**src/rtl/chess_pkg.sv**
```systemverilog
// Shared chess encodings: square code fields, FSM states and the opening board.
package chess_pkg;

    localparam int unsigned CHESS_SQUARES = 64;
    localparam int unsigned SQUARE_WIDTH  = 4;
    localparam int unsigned MATRIX_WIDTH  = CHESS_SQUARES * SQUARE_WIDTH;
    localparam int unsigned IDX_WIDTH     = 6;

    typedef enum logic [2:0] {
        EMPTY    = 3'd0,
        PAWN     = 3'd1,
        KNIGHT   = 3'd2,
        BISHOP   = 3'd3,
        ROOK     = 3'd4,
        QUEEN    = 3'd5,
        KING     = 3'd6,
        RESERVED = 3'd7
    } piece_e;

    typedef enum logic {
        WHITE = 1'b0,
        BLACK = 1'b1
    } colour_e;

    typedef enum logic [1:0] {
        SEL_SRC = 2'd0,
        SEL_DST = 2'd1,
        COMMIT  = 2'd2,
        OVER    = 2'd3
    } state_e;

    // Rows packed high-to-low (row7 .. row0); within a row col7 is the top nibble.
    localparam logic [MATRIX_WIDTH-1:0] INIT_LAYOUT = {
        32'hCABE_DBAC,
        32'h9999_9999,
        32'h0000_0000,
        32'h0000_0000,
        32'h0000_0000,
        32'h0000_0000,
        32'h1111_1111,
        32'h4236_5324
    };

    function automatic logic [SQUARE_WIDTH-1:0] square_at(
        input logic [MATRIX_WIDTH-1:0] board,
        input logic [IDX_WIDTH-1:0]    idx
    );
        return board[{idx, 2'b00} +: SQUARE_WIDTH];
    endfunction

endpackage

```
**src/rtl/key_edge_detect.sv**
```systemverilog
// Rising-edge pulse for one debounced key; a key already held when reset lifts never fires.
module key_edge_detect (
    input  logic clock,
    input  logic resetApp,
    input  logic key_i,
    output logic pulse_c
);

    logic key_q;
    logic armed_q;

    always_ff @(posedge clock or posedge resetApp) begin
        if (resetApp) begin
            key_q   <= 1'b0;
            armed_q <= 1'b0;
        end else begin
            key_q   <= key_i;
            armed_q <= 1'b1;
        end
    end

    // armed_q masks the first post-reset cycle, before key_q has seen the level.
    assign pulse_c = armed_q & key_i & ~key_q;

endmodule

```
**src/rtl/chess_move_controller.sv**
```systemverilog
// Owns the board matrix: cursor navigation, source/destination selection and move commit.
module chess_move_controller
    import chess_pkg::*;
(
    input  logic                    clock,
    input  logic                    resetApp,
    input  logic                    KeyLeft,
    input  logic                    KeyRight,
    input  logic                    KeyUp,
    input  logic                    KeyDown,
    input  logic                    KeySelect,
    output logic [MATRIX_WIDTH-1:0] Matrix,
    output logic [IDX_WIDTH-1:0]    CursorIdx,
    output logic [IDX_WIDTH-1:0]    SrcIdx,
    output logic                    SrcValid,
    output logic                    Turn,
    output logic                    MoveDone,
    output logic                    GameOver
);

    localparam logic [IDX_WIDTH-1:0] CURSOR_RESET = IDX_WIDTH'(12);

    logic left_ev, right_ev, up_ev, down_ev, select_ev;

    key_edge_detect u_key_left   (.clock(clock), .resetApp(resetApp), .key_i(KeyLeft),   .pulse_c(left_ev));
    key_edge_detect u_key_right  (.clock(clock), .resetApp(resetApp), .key_i(KeyRight),  .pulse_c(right_ev));
    key_edge_detect u_key_up     (.clock(clock), .resetApp(resetApp), .key_i(KeyUp),     .pulse_c(up_ev));
    key_edge_detect u_key_down   (.clock(clock), .resetApp(resetApp), .key_i(KeyDown),   .pulse_c(down_ev));
    key_edge_detect u_key_select (.clock(clock), .resetApp(resetApp), .key_i(KeySelect), .pulse_c(select_ev));

    state_e                   state_q;
    logic [MATRIX_WIDTH-1:0]  matrix_q;
    logic [IDX_WIDTH-1:0]     cursor_q, cursor_d;
    logic [IDX_WIDTH-1:0]     src_q, dst_q;
    logic                     src_valid_q, turn_q, move_done_q, game_over_q;

    logic [SQUARE_WIDTH-1:0]  cur_sq, src_sq, dst_sq;
    logic                     cur_own;
    logic [2:0]               cur_row, cur_col;

    assign cur_sq  = square_at(matrix_q, cursor_q);
    assign src_sq  = square_at(matrix_q, src_q);
    assign dst_sq  = square_at(matrix_q, dst_q);
    assign cur_own = (cur_sq[2:0] != 3'(EMPTY)) && (cur_sq[3] == turn_q);
    assign cur_row = cursor_q[5:3];
    assign cur_col = cursor_q[2:0];

    // Saturating cursor step, one direction per cycle: Left > Right > Up > Down.
    always_comb begin
        cursor_d = cursor_q;
        if (state_q == SEL_SRC || state_q == SEL_DST) begin
            if (left_ev) begin
                if (cur_col != 3'd0) cursor_d = cursor_q - IDX_WIDTH'(1);
            end else if (right_ev) begin
                if (cur_col != 3'd7) cursor_d = cursor_q + IDX_WIDTH'(1);
            end else if (up_ev) begin
                if (cur_row != 3'd7) cursor_d = cursor_q + IDX_WIDTH'(8);
            end else if (down_ev) begin
                if (cur_row != 3'd0) cursor_d = cursor_q - IDX_WIDTH'(8);
            end
        end
    end

    always_ff @(posedge clock or posedge resetApp) begin
        if (resetApp) begin
            state_q     <= SEL_SRC;
            matrix_q    <= INIT_LAYOUT;
            cursor_q    <= CURSOR_RESET;
            src_q       <= '0;
            dst_q       <= '0;
            src_valid_q <= 1'b0;
            turn_q      <= 1'b0;
            move_done_q <= 1'b0;
            game_over_q <= 1'b0;
        end else begin
            move_done_q <= 1'b0;
            cursor_q    <= cursor_d;
            case (state_q)
                SEL_SRC: begin
                    if (select_ev && cur_own) begin
                        src_q       <= cursor_q;
                        src_valid_q <= 1'b1;
                        state_q     <= SEL_DST;
                    end
                end
                SEL_DST: begin
                    if (select_ev) begin
                        if (cursor_q == src_q) begin
                            src_valid_q <= 1'b0;
                            state_q     <= SEL_SRC;
                        end else if (cur_own) begin
                            src_q <= cursor_q;
                        end else begin
                            dst_q   <= cursor_q;
                            state_q <= COMMIT;
                        end
                    end
                end
                COMMIT: begin
                    matrix_q[{dst_q, 2'b00} +: SQUARE_WIDTH] <= src_sq;
                    matrix_q[{src_q, 2'b00} +: SQUARE_WIDTH] <= '0;
                    move_done_q <= 1'b1;
                    src_valid_q <= 1'b0;
                    if (dst_sq[2:0] == 3'(KING)) begin
                        game_over_q <= 1'b1;
                        state_q     <= OVER;
                    end else begin
                        turn_q  <= ~turn_q;
                        state_q <= SEL_SRC;
                    end
                end
                OVER: begin
                    state_q <= OVER;
                end
                default: begin
                    state_q <= SEL_SRC;
                end
            endcase
        end
    end

    assign Matrix    = matrix_q;
    assign CursorIdx = cursor_q;
    assign SrcIdx    = src_q;
    assign SrcValid  = src_valid_q;
    assign Turn      = turn_q;
    assign MoveDone  = move_done_q;
    assign GameOver  = game_over_q;

endmodule

```
**config.mk**
```make
export PLATFORM = ihp-sg13g2
export DESIGN_NAME = chess_move_controller
export DESIGN_NICKNAME = d
export VERILOG_FILES = /design/src/rtl/chess_pkg.sv /design/src/rtl/key_edge_detect.sv /design/src/rtl/chess_move_controller.sv
export SDC_FILE = /design/constraint.sdc
export NUM_CORES = 1
export LEC_CHECK = 0
export BUFFER_PORTS_ARGS = -buffer_cell sg13g2_buf_2
export CAP_MARGIN = 20
export CELL_PAD_IN_SITES_DETAIL_PLACEMENT = 0
export CELL_PAD_IN_SITES_GLOBAL_PLACEMENT = 1
export CORE_MARGIN = 25
export CORE_UTILIZATION = 40
export CTS_CLUSTER_DIAMETER = 60
export DETAILED_ROUTE_END_ITERATION = 8
export PLACE_DENSITY = 0.87
export SLEW_MARGIN = 20
export SYNTH_ARGS = -nofsm -noshare
export SYNTH_HDL_FRONTEND = slang
export SYNTH_SLANG_ARGS = --single-unit
```
**constraint.sdc**
```tcl
create_clock -name clock -period 5.7 [get_ports clock]
set_clock_uncertainty 0.15 [all_clocks]
set_input_delay 0.285 -clock clock [delete_from_list [all_inputs] [get_ports clock]]
set_output_delay 0.285 -clock clock [all_outputs]
set_load 0.02 [all_outputs]
```
==> impl_summary.log, run 1 <==
INFO  metric cap_violations = 0
INFO  metric drt_pass1_iterations = 5
INFO  metric hold_ws = 0.133 ns
INFO  metric synthToLayoutAreaGrowth = 14.2%
INFO  metric ioPinCount = 279
INFO  metric detail_route.drc_violations = 0
INFO  metric die_x = 336 um
INFO  metric die-height = 336 um
INFO  metric period_share = 65.5%
INFO  metric drt.antenna.violating_nets = 0
INFO  metric cell_area_after_technology_mapping = 32800 um2
INFO  metric postSynthRegisterBits = 286
INFO  metric cp_data_arrival_time = 3.72 ns
INFO  metric final_hpwl_dp = 90200 um
INFO  metric start_kind = flip-flop
INFO  metric grt_max_degree = 9
INFO  metric holdCritPathClass = flip-flop to flip-flop
INFO  metric setup.worst_path.start = SrcIdx[0]
INFO  metric detailroute.via_count = 18000
INFO  metric core_area = 81000 um2
INFO  metric grt_setup_unrepaired = false
INFO  metric hold_violations = 0
INFO  metric num_tap_cells = 0
INFO  metric critPathKind = flip-flop to flip-flop
INFO  metric globalRouteTotalUtil = 12.4%
INFO  metric yosysSeqAreaShare = 42.7%
INFO  metric clk_pin_slew = 0.02 ns
INFO  metric proportion_of_layout_cells_with_a_drive_suffix_above_1 = 15.8%
INFO  metric report.power.total = 8.00 mW
INFO  metric clock_sink_count = 286
INFO  metric post_synth.cell_area_avg = 16.5 um2
INFO  metric initial_core_util = 40.5%
INFO  metric slew_violations = 0
INFO  metric fp.dieArea = 113000 um2
INFO  metric setup_tns = 0 ns
INFO  metric crit_path_end_kind = flip-flop
INFO  metric antenna-diode-count = 0
INFO  metric first_global_vias = 17000
INFO  metric drt-wirelength-per-cell = 48.4 um
INFO  metric root_driver = sg13g2_buf_16
INFO  metric syn_inst = 1993
INFO  metric place.port_buffers = 278
INFO  metric path_common_cell = sg13g2_buf_1
INFO  metric critical_path.slowest_cell = sg13g2_buf_1
INFO  metric synth_cell_type_count = 37
INFO  metric yosys.area.top_type_share = 42.7%
INFO  metric critical_path.max_fanout = 8
INFO  metric finalWeightedCongestion = 0.646
INFO  metric fmax = 0.268 GHz
INFO  metric routed_via_density = 7.85
INFO  metric regToRegStartpoint = SrcIdx[0]
INFO  metric cts_inserted_buffers = 51
INFO  metric critPathBufInv = 8
INFO  metric total_leakage_power = 2950 nW
INFO  metric synth.cells.most_frequent = 286 x sg13g2_dfrbpq_1, 265 x sg13g2_nand2_1, 254 x sg13g2_o21ai_1, 154 x sg13g2_buf_1, 147 x sg13g2_nor2_1
INFO  metric worst_skew_pair.late_latency = 0.28 ns
INFO  metric timing_worst_slew_pin_value = 0.852 ns
INFO  metric drt-total-wl = 111000 um
INFO  metric shortest_clock_period_the_worst_path_allows_after_layout = 3.73 ns
INFO  metric synth_nets = 2000
INFO  metric critical_path.top_delay_family = buffers and inverters
INFO  metric timing.critical_path.slowest_cell_delay = 0.37 ns
INFO  metric most_area_hungry_cell_type_in_the_yosys_netlist = sg13g2_dfrbpq_1
INFO  metric post-synth-top-count-cell = sg13g2_dfrbpq_1
INFO  metric top_area_cells_in_the_synthesized_netlist = sg13g2_dfrbpq_1 43%, sg13g2_mux4_1 13%, sg13g2_o21ai_1 7.0%
INFO  metric finalNetCount = 2278
INFO  metric tritoncts = done
INFO  metric data_required_critical_path = 5.69 ns
INFO  metric power.density_cell_area = 213 nW/um2
INFO  metric cts_max_path_buffers = 3
INFO  metric grt-ovfl-total = 0
INFO  metric ir_drop = 4.03 mV
INFO  metric number_of_logic_stages_on_the_critical_path_including_buffering = 13
INFO  metric crit_path_cell_trace = buf_1 > buf_1 > buf_1 > mux4_1 > inv_1 > mux4_1 > mux4_1 > nand2_1 > buf_1 > buf_1 > buf_1 > buf_1 > o21ai_1
INFO  metric cell_depth_of_the_worst_hold_path = 1
INFO  metric timing.hold.worst.start = GameOver
INFO  metric status = finished clean
INFO  metric htree_num_levels = 3
INFO  metric fanout_violations = 0
INFO  metric ys_warnings = 1
INFO  metric row_count = 75
INFO  metric timing.final.setup_violations = 0
INFO  metric reg2regPathDepth = 13
INFO  metric synth-main-ff-cell = sg13g2_dfrbpq_1
INFO  metric number_of_antenna_violations_at_the_first_check_in_global_routing = 0
INFO  metric initialDrtViolationCount = 2121
INFO  metric grt_pass1_wl = 154000 um
INFO  metric max_slew_margin = 66.0%
[registers in the layout, indices dropped and copies added, names as in the netlist]
register and cells:
CursorIdx 6, Turn 1, GameOver 1, dst_q 6
SrcValid 1, MoveDone 1, u_key_up.key_q 1, state_q 2
u_key_select.key_q 1, u_key_left.key_q 1, Matrix 256, u_key_right.key_q 1
SrcIdx 6, u_key_down.key_q 1, u_key_select.armed_q 1
[layer usage]
layer	global-route usage (%)	vias to the layer above	wire [um]
Metal1	-	7911	-
Metal2	28.3	8690	48100
Metal3	20.7	1300	51800
Metal4	1.25	90	10100
Metal5	0.106	-	807
[final timing paths]
check	to	slack [ns]
max	Matrix[97]	1.97
min	GameOver	0.13
max reg2reg	Matrix[97]	1.97
min reg2reg	GameOver	0.13
max in group asynchronous	Matrix[13]	3.57
min in group asynchronous	Matrix[167]	0.31
[cell type report]
type	instances	area [um2]
repair buffers	473	3980
clock inverters	9	59.9
flip-flops and latches	286	14000
multi-input cells	1341	15900
clock buffers	64	2880
tie cells	1	7.26
inverters	117	646
fillers	4715	43500
[where the power goes]
part | internal (mW) | switching, mW | total [mW]
Clock | 1.62 | 0.715 | 2.34
Sequential | 2.87 | 0.104 | 2.97
Combinational | 1.14 | 1.55 | 2.69
[cells in the final DEF, fill, tap and decap left out, types with 29 or more instances in the layout]
cell,instances
sg13g2_a21oi_1,59
sg13g2_a22oi_1,87
sg13g2_and2_1,32
sg13g2_buf_1,190
sg13g2_buf_16,63
sg13g2_buf_2,278
sg13g2_dfrbpq_1,286
sg13g2_inv_1,115
sg13g2_mux2_1,29
sg13g2_mux4_1,116
sg13g2_nand2_1,265
sg13g2_nand2b_1,34
sg13g2_nand3_1,38
sg13g2_nand3b_1,33
sg13g2_nor2_1,147
sg13g2_nor2b_1,38
sg13g2_nor3_1,51
sg13g2_o21ai_1,254
[cells by family (layout without fill, tap and decap cells)]
group / count (synthesis) / after routing / synth area share, %
AO/OA/AOI/OAI: 427 / 427 / 12.7
XOR/XNOR: 19 / 19 / 0.841
flip-flops: 286 / 286 / 42.7
other: 1 / 1 / 0.0221
AND/OR/NAND/NOR: 750 / 750 / 19.8
buffers and inverters: 365 / 663 / 8.89
multiplexers: 145 / 145 / 15.1
[metrics by stage]
step                worst slack [ns]  cells  utilization [%]  cell area, um2
finish                          1.97   2291             46.3           37500
global route                    1.84   2291             46.3           37500
CTS                             2.08   2291             46.3           37500
detailed placement              2.11   2213             42.5           34400
global placement                2.27   2213             42.5           34400
floorplan                      0.231   1993                -           32800
[repair_timing]
item | in CTS | in global routing
hold endpoints to repair | 5 | 0
gates resized for setup | 0 | 0
setup buffers | 0 | 0
hold buffers | 5 | 0
(Power assumes the default switching activity.)
==> inputs of run 2 (changes only) <==
PLACE_DENSITY = 0.84   (was 0.87)
clock period = 3.9 ns   (was 5.7 ns; I/O delays follow)
==> impl_summary.log, run 2 (same netlist as run 1, synthesis figures left out) <==
INFO  metric initialDrtViolationCount = 1850 (-13%)
INFO  metric critical_path.max_fanout = 8 (unchanged)
INFO  metric fp.dieArea = 113000 um2 (unchanged)
INFO  metric timing_worst_slew_pin_value = 0.746 ns (-0.107 ns)
INFO  metric timing.critical_path.slowest_cell_delay = 0.39 ns (+0.02 ns)
INFO  metric antenna-diode-count = 0 (unchanged)
INFO  metric cap_violations = 0 (unchanged)
INFO  metric report.power.total = 11.6 mW (+45%)
INFO  metric detail_route.drc_violations = 0 (unchanged)
INFO  metric cell_depth_of_the_worst_hold_path = 1 (unchanged)
INFO  metric hold_violations = 0 (unchanged)
INFO  metric htree_num_levels = 3 (unchanged)
INFO  metric root_driver = sg13g2_buf_16
INFO  metric grt_setup_unrepaired = false
INFO  metric die-height = 336 um (unchanged)
INFO  metric period_share = 82.1% (+17 points)
INFO  metric data_required_critical_path = 3.88 ns (-1.81 ns)
INFO  metric globalRouteTotalUtil = 12.3% (-0.055 points)
INFO  metric cts_max_path_buffers = 3 (unchanged)
INFO  metric power.density_cell_area = 310 nW/um2 (+45%)
INFO  metric shortest_clock_period_the_worst_path_allows_after_layout = 3.20 ns (-0.532 ns)
INFO  metric detailroute.via_count = 17800 (-1.3%)
INFO  metric tritoncts = done
INFO  metric finalNetCount = 2279 (+0.044%)
INFO  metric cp_data_arrival_time = 3.18 ns (-0.54 ns)
INFO  metric critPathKind = flip-flop to flip-flop
INFO  metric ir_drop = 8.21 mV (+100%)
INFO  metric drt_pass1_iterations = 7 (+2)
INFO  metric timing.final.setup_violations = 0 (unchanged)
INFO  metric setup_tns = 0 ns (unchanged)
INFO  metric reg2regPathDepth = 10 (-3)
INFO  metric proportion_of_layout_cells_with_a_drive_suffix_above_1 = 15.9% (+0.044 points)
INFO  metric number_of_antenna_violations_at_the_first_check_in_global_routing = 0 (unchanged)
INFO  metric most_frequent_standard_cell_in_the_layout_excluding_fill_and_tap_cells = sg13g2_dfrbpq_1
INFO  metric crit_path_cell_trace = buf_1 > buf_1 > mux4_1 > inv_1 > mux4_1 > mux4_1 > nand2_1 > buf_1 > buf_1 > o21ai_1
INFO  metric synthToLayoutAreaGrowth = 13.9%
INFO  metric holdCritPathClass = flip-flop to flip-flop
INFO  metric cts_inserted_buffers = 50 (-2.0%)
INFO  metric wl_metal3 = 52800 um (+1.9%)
INFO  metric fmax = 0.312 GHz (+17%)
INFO  metric max_slew_margin = 70.3% (+4.3 points)
INFO  metric drt-total-wl = 111000 um (-0.17%)
INFO  metric clock_sink_count = 286 (unchanged)
INFO  metric row_count = 75 (unchanged)
INFO  metric clk_pin_slew = 0.02 ns (about the same)
INFO  metric layout.core_utilization = 46.2% (-0.10 points)
INFO  metric num_tap_cells = 0 (unchanged)
INFO  metric metal4_wirelength = 9650 um (-4.2%)
INFO  metric layout_common_cells = 286 x sg13g2_dfrbpq_1, 281 x sg13g2_buf_2, 265 x sg13g2_nand2_1
INFO  metric core_area = 81000 um2 (unchanged)
INFO  metric worst_skew_pair.late_latency = 0.28 ns (about the same)
INFO  metric finalWeightedCongestion = 0.629 (-2.6%)
INFO  metric fanout_violations = 0 (unchanged)
INFO  metric layout_setup_ws = 0.700 ns (-1.27 ns)
INFO  metric design_area = 37400 um2 (-0.22%)
INFO  metric route.layer.metal2.wl = 47100 um (-2.1%)
INFO  metric slew_violations = 0 (unchanged)
INFO  metric grt_pass1_wl = 153000 um (-0.34%)
INFO  metric grt_max_degree = 9 (unchanged)
INFO  metric die_x = 336 um (unchanged)
INFO  metric first_global_vias = 17300 (+2.1%)
INFO  metric critical_path.slowest_cell = sg13g2_nand2_1
INFO  metric largest_reg_flops = 256 (unchanged)
INFO  metric routed_via_density = 7.75 (-1.3%)
INFO  metric drt-wirelength-per-cell = 48.3 um (-0.17%)
INFO  metric drt.antenna.violating_nets = 0 (unchanged)
INFO  metric crit_path_end_kind = flip-flop
INFO  metric cts_setup_buffers = 0 (unchanged)
INFO  metric start_kind = flip-flop
INFO  metric placement.setup.worst_slack = 0.841 ns (-1.26 ns)
INFO  metric ioPinCount = 279 (unchanged)
INFO  metric grt-ovfl-total = 0 (unchanged)
INFO  metric path_common_cell = sg13g2_buf_1
INFO  metric place.port_buffers = 278 (unchanged)
INFO  metric final_hpwl_dp = 90500 um (+0.39%)
INFO  metric placedInstanceArea = 34500 um2 (about the same)
INFO  metric initial_core_util = 40.5% (unchanged)
INFO  metric total_leakage_power = 2950 nW (about the same)
INFO  metric status = finished clean
[run 2: cell types whose count changed in the layout (fill, tap and decap cells not counted)]
| cell | before | now |
|---|---|---|
| sg13g2_buf_2 | 278 | 281 |
| sg13g2_buf_8 | 1 | 2 |
| sg13g2_inv_4 | 0 | 3 |
| sg13g2_inv_2 | 11 | 8 |
| sg13g2_buf_16 | 63 | 60 |
| sg13g2_buf_1 | 190 | 189 |
[run 2: layout make-up]
| cell class | instances | area [um2] |
|---|---|---|
| clock inverters | 9 | 68.9 |
| inverters | 117 | 648 |
| tie cells | 1 | 7.26 |
| clock buffers | 62 | 2770 |
| fillers | 4708 | 43600 |
| multi-input cells | 1341 | 15900 |
| flip-flops and latches | 286 | 14000 |
| repair buffers | 475 | 4000 |
[run 2: worst paths after layout]
path | start | to | slack, ns
worst max-delay path | SrcIdx[0] | Matrix[153] | 0.70
worst min-delay path | GameOver | GameOver | 0.15
worst min register to register | GameOver | GameOver | 0.15
min in group asynchronous | resetApp | Matrix[67] | 0.27
worst max register to register | SrcIdx[0] | Matrix[153] | 0.70
max in group asynchronous | resetApp | Matrix[170] | 2.32
[run 2: critical path, delay by kind of cell, from the launching register on]
family,cells,cell delay (ns)
muxes,3,0.82
AOI/OAI and AO/OA,1,0.15
DFF,1,0.37
and+or+nand+nor,1,0.39
buffers and inverters,5,1.15
[run 2: metrics by stage]
step	instances	hold WS [ns]
6_report	2291	0.154
5_1_grt	2291	0.165
4_1_cts	2291	0.154
3_5_place_dp	2215	0.145
3_3_place_gp	2215	0.134
2_1_floorplan	1993	0.0772
[run 2: where the power goes]
part / switching, mW / internal (mW)
sequential: 0.176 / 4.19
combinational: 2.27 / 1.67
clock: 1.02 / 2.28
[run 2: per-layer routing]
metal / vias up / GRT usage (%) / share of wire, %
Metal1: 7893 / - / -
Metal2: 8658 / 27.0 / 43
Metal3: 1132 / 21.2 / 48
Metal4: 73 / 1.46 / 8.7
Metal5: - / 0.249 / 0.95
[run 2: repair_timing]
action / 4_1_cts / 5_1_grt
resized for setup: 0 / 0
hold buffers: 5 / 0
endpoints found under the hold margin: 5 / 0
==> inputs of run 3 (changes only) <==
ABC_AREA = 1   (was not set)
PLACE_DENSITY = 0.86   (was 0.84)
clock period = 3.25 ns   (was 3.9 ns; I/O delays follow)
==> impl_summary.log, run 3 <==
INFO  metric ioPinCount = 279 (unchanged)
INFO  metric proportion_of_layout_cells_with_a_drive_suffix_above_1 = 14.5% (-1.4 points)
INFO  metric initialDrtViolationCount = 3084 (+67%)
INFO  metric clock_sink_count = 286 (unchanged)
INFO  metric layout_setup_ws = 0.198 ns (-0.502 ns)
INFO  metric cell_area_after_technology_mapping = 35900 um2 (+9.4%)
INFO  metric placement.setup.worst_slack = 0.365 ns (-0.476 ns)
INFO  metric design_area = 41400 um2 (+11%)
INFO  metric yosysSeqAreaShare = 39.0% (-3.7 points)
INFO  metric power.combinational.fraction = 39.5% (+5.6 points)
INFO  metric finalWeightedCongestion = 0.655 (+4.0%)
INFO  metric data_required_critical_path = 3.27 ns (-0.61 ns)
INFO  metric drt-total-wl = 139000 um (+26%)
INFO  metric initial_core_util = 40.7% (+0.20 points)
INFO  metric place.port_buffers = 278 (unchanged)
INFO  metric grt_max_degree = 9 (unchanged)
INFO  metric grt-ovfl-total = 0 (unchanged)
INFO  metric grt.metal4_usage = 2.79% (+1.3 points)
INFO  metric die-height = 350 um (+3.9%)
INFO  metric power.switching = 6.19 mW (+79%)
INFO  metric cts_resized = 0 (unchanged)
INFO  metric clk_pin_slew = 0.02 ns (about the same)
INFO  metric row_count = 78 (+4.0%)
INFO  metric core_area = 88200 um2 (+8.9%)
INFO  metric detailroute.via_count = 23800 (+34%)
INFO  metric first_global_vias = 22200 (+28%)
INFO  metric fanout_violations = 0 (unchanged)
INFO  metric fp.dieArea = 122000 um2 (+8.0%)
INFO  metric period_share = 93.9% (+12 points)
INFO  metric cts_inserted_buffers = 52 (+4.0%)
INFO  metric finalNetCount = 3275 (+44%)
INFO  metric synth_nets = 2854 (+43%)
INFO  metric grt_setup_unrepaired = false
INFO  metric drt.antenna.violating_nets = 0 (unchanged)
INFO  metric shortest_clock_period_the_worst_path_allows_after_layout = 3.05 ns (-0.148 ns)
INFO  metric crit_path_end_kind = flip-flop
INFO  metric report.power.total = 15.5 mW (+33%)
INFO  metric most_area_hungry_cell_type_in_the_yosys_netlist = sg13g2_dfrbpq_1
INFO  metric syn_inst = 2847 (+43%)
INFO  metric start_kind = flip-flop
INFO  metric most_frequent_standard_cell_in_the_layout_excluding_fill_and_tap_cells = sg13g2_nand2_1
INFO  metric final_hpwl_dp = 115000 um (+27%)
INFO  metric globalRoutemetal3Util = 24.3% (+3.0 points)
INFO  metric largest_reg_flops = 256 (unchanged)
INFO  metric worst_skew_pair.late_latency = 0.29 ns (about the same)
INFO  metric cts_max_path_buffers = 3 (unchanged)
INFO  metric die_x = 350 um (+3.9%)
INFO  metric post-synth-top-count-cell = sg13g2_nand2_1
INFO  metric cp_data_arrival_time = 3.07 ns (-0.11 ns)
INFO  metric num_tap_cells = 0 (unchanged)
INFO  metric clock_power_share = 26.4% (-2.1 points)
INFO  metric sequentialPowerShare = 34.1% (-3.5 points)
INFO  metric detail_route.drc_violations = 0 (unchanged)
INFO  metric cap_violations = 0 (unchanged)
INFO  metric antenna-diode-count = 0 (unchanged)
INFO  metric root_driver = sg13g2_buf_16
INFO  metric sw_frac_of_total = 40.0% (+10 points)
INFO  metric number_of_antenna_violations_at_the_first_check_in_global_routing = 0 (unchanged)
INFO  metric max_slew_margin = 71.0% (+0.78 points)
INFO  metric holdCritPathClass = flip-flop to flip-flop
INFO  metric ir_drop = 30.8 mV (+270%)
INFO  metric hold_violations = 0 (unchanged)
INFO  metric layout.core_utilization = 47.0% (+0.82 points)
INFO  metric htree_num_levels = 3 (unchanged)
INFO  metric status = finished clean
INFO  metric tritoncts = done
INFO  metric total_leakage_power = 3100 nW (+5.2%)
INFO  metric globalRoutemetal2Util = 30.4% (+3.4 points)
INFO  metric setup_tns = 0 ns (unchanged)
INFO  metric p_int = 9.27 mW (+14%)
INFO  metric layout_common_cells = 601 x sg13g2_nand2_1, 368 x sg13g2_nand3_1, 308 x sg13g2_inv_1
INFO  metric timing_worst_slew_pin_value = 0.726 ns (-0.0196 ns)
INFO  metric top_area_cells_in_the_synthesized_netlist = sg13g2_dfrbpq_1 39%, sg13g2_nand2_1 12%, sg13g2_nand3_1 9.3%
INFO  metric globalRouteTotalUtil = 14.3% (+2.0 points)
INFO  metric power.density_cell_area = 373 nW/um2 (+20%)
INFO  metric post_synth.cell_area_avg = 12.6 um2 (-23%)
INFO  metric synthToLayoutAreaGrowth = 15.4%
INFO  metric yosys.area.top_type_share = 39.0% (-3.7 points)
INFO  metric slew_violations = 0 (unchanged)
INFO  metric synth-main-ff-cell = sg13g2_dfrbpq_1
INFO  metric synth_cell_type_count = 34 (-8.1%)
INFO  metric routed_via_density = 7.22 (-6.8%)
INFO  metric postSynthRegisterBits = 286 (unchanged)
INFO  metric critPathKind = flip-flop to flip-flop
INFO  metric synth.cells.most_frequent = 601 x sg13g2_nand2_1, 368 x sg13g2_nand3_1, 304 x sg13g2_inv_1, 286 x sg13g2_dfrbpq_1, 235 x sg13g2_nor2_1
INFO  metric drt_pass1_iterations = 5 (-2)
INFO  metric ys_warnings = 1 (unchanged)
INFO  metric placedInstanceArea = 38400 um2 (+11%)
INFO  metric critical_path.max_fanout = 8 (unchanged)
INFO  metric grt_most_used_layer = Metal2
INFO  metric fmax = 0.328 GHz (+4.8%)
INFO  metric drt-wirelength-per-cell = 42.2 um (-13%)
INFO  metric timing.final.setup_violations = 0 (unchanged)
INFO  metric grt_pass1_wl = 192000 um (+25%)
[run 3: cell types whose count changed in the layout (fill, tap and decap cells not counted), sizes merged, moves of 22 or more]
| cell | previous run | this run |
|---|---|---|
| nand3b | 33 | 8 |
| nand4 | 27 | 60 |
| mux2 | 29 | 0 |
| a21oi | 59 | 138 |
| nand2b | 34 | 12 |
| mux4 | 116 | 0 |
| inv | 126 | 344 |
| o21ai | 254 | 171 |
| nand2 | 270 | 617 |
| nand3 | 38 | 368 |
| a22oi | 87 | 165 |
| nor2 | 148 | 252 |
| nor3 | 52 | 130 |
| buf | 532 | 631 |
[run 3: cell type report]
type	instances	area, um2
Clock inverter	12	92.5
Sequential cell	286	14000
Timing Repair Buffer	573	4780
Multi-Input combinational cell	2022	17800
Fill cell	5435	46700
Tie cell	1	7.26
Clock buffer	63	2840
Inverter	332	1890
[run 3: what timing repair did]
action                    CTS  global route
hold endpoints to repair    5             0
setup buffers               0             0
hold buffers                5             0
[run 3: final timing paths]
check / start / end / slack [ns] / cells past startpoint
worst max register to register: SrcIdx[0] / Matrix[159] / 0.20 / 18
worst min-delay path: GameOver / GameOver / 0.13 / 1
worst max-delay path: SrcIdx[0] / Matrix[159] / 0.20 / 18
min in group asynchronous: resetApp / Matrix[152] / 0.20 / 3
max in group asynchronous: resetApp / Matrix[147] / 1.96 / 6
worst min register to register: GameOver / GameOver / 0.13 / 1
[run 3: metal layers]
layer	vias up	wire length, um
Metal2	11000	54500
Metal1	10600	-
Metal5	-	2950
Metal4	217	17100
Metal3	1984	64300
[run 3: worst max-delay path, cell delays in order, from the launching register on]
cell             delay, ns
sg13g2_dfrbpq_1       0.27
sg13g2_inv_2          0.07
sg13g2_nor2_2         0.18
sg13g2_buf_4          0.20
sg13g2_buf_1          0.18
sg13g2_buf_1          0.12
sg13g2_a21oi_1        0.07
sg13g2_nand3_1        0.12
sg13g2_nand3_1        0.13
sg13g2_nand3_1        0.07
sg13g2_nand3_1        0.15
sg13g2_nand2_1        0.13
sg13g2_nand2_2        0.20
sg13g2_inv_4          0.07
sg13g2_buf_1          0.23
sg13g2_nand2_2        0.24
sg13g2_nor2_1         0.17
sg13g2_nand3_1        0.14
sg13g2_nand2_1        0.05
[run 3: metrics by stage]
stage	hold slack, ns	std cells
after global routing	0.140	3289
after global placement	0.112	3209
final	0.135	3289
after floorplan	0.0447	2847
after CTS	0.139	3289
after detailed placement	0.112	3209
[run 3: cell families after synthesis]
kind of cell | count (synthesis) | share of synthesized area, %
and+or+nand+nor | 1523 | 35.8
buffers and inverters | 538 | 11.3
AOI/OAI and AO/OA | 491 | 13.5
DFF | 286 | 39.0
xor gates and xnor gates | 8 | 0.323
other | 1 | 0.0202
[run 3: power groups by stage]
stage / sequential (mW) / combinational [mW] / clock [mW]
floorplan: 5.25 / 3.74 / 0
global placement: 5.30 / 5.74 / 0
detailed placement: 5.30 / 5.77 / 0
CTS: 5.27 / 5.81 / 4.06
global route: 5.29 / 6.37 / 4.21
finish: 5.28 / 6.10 / 4.09
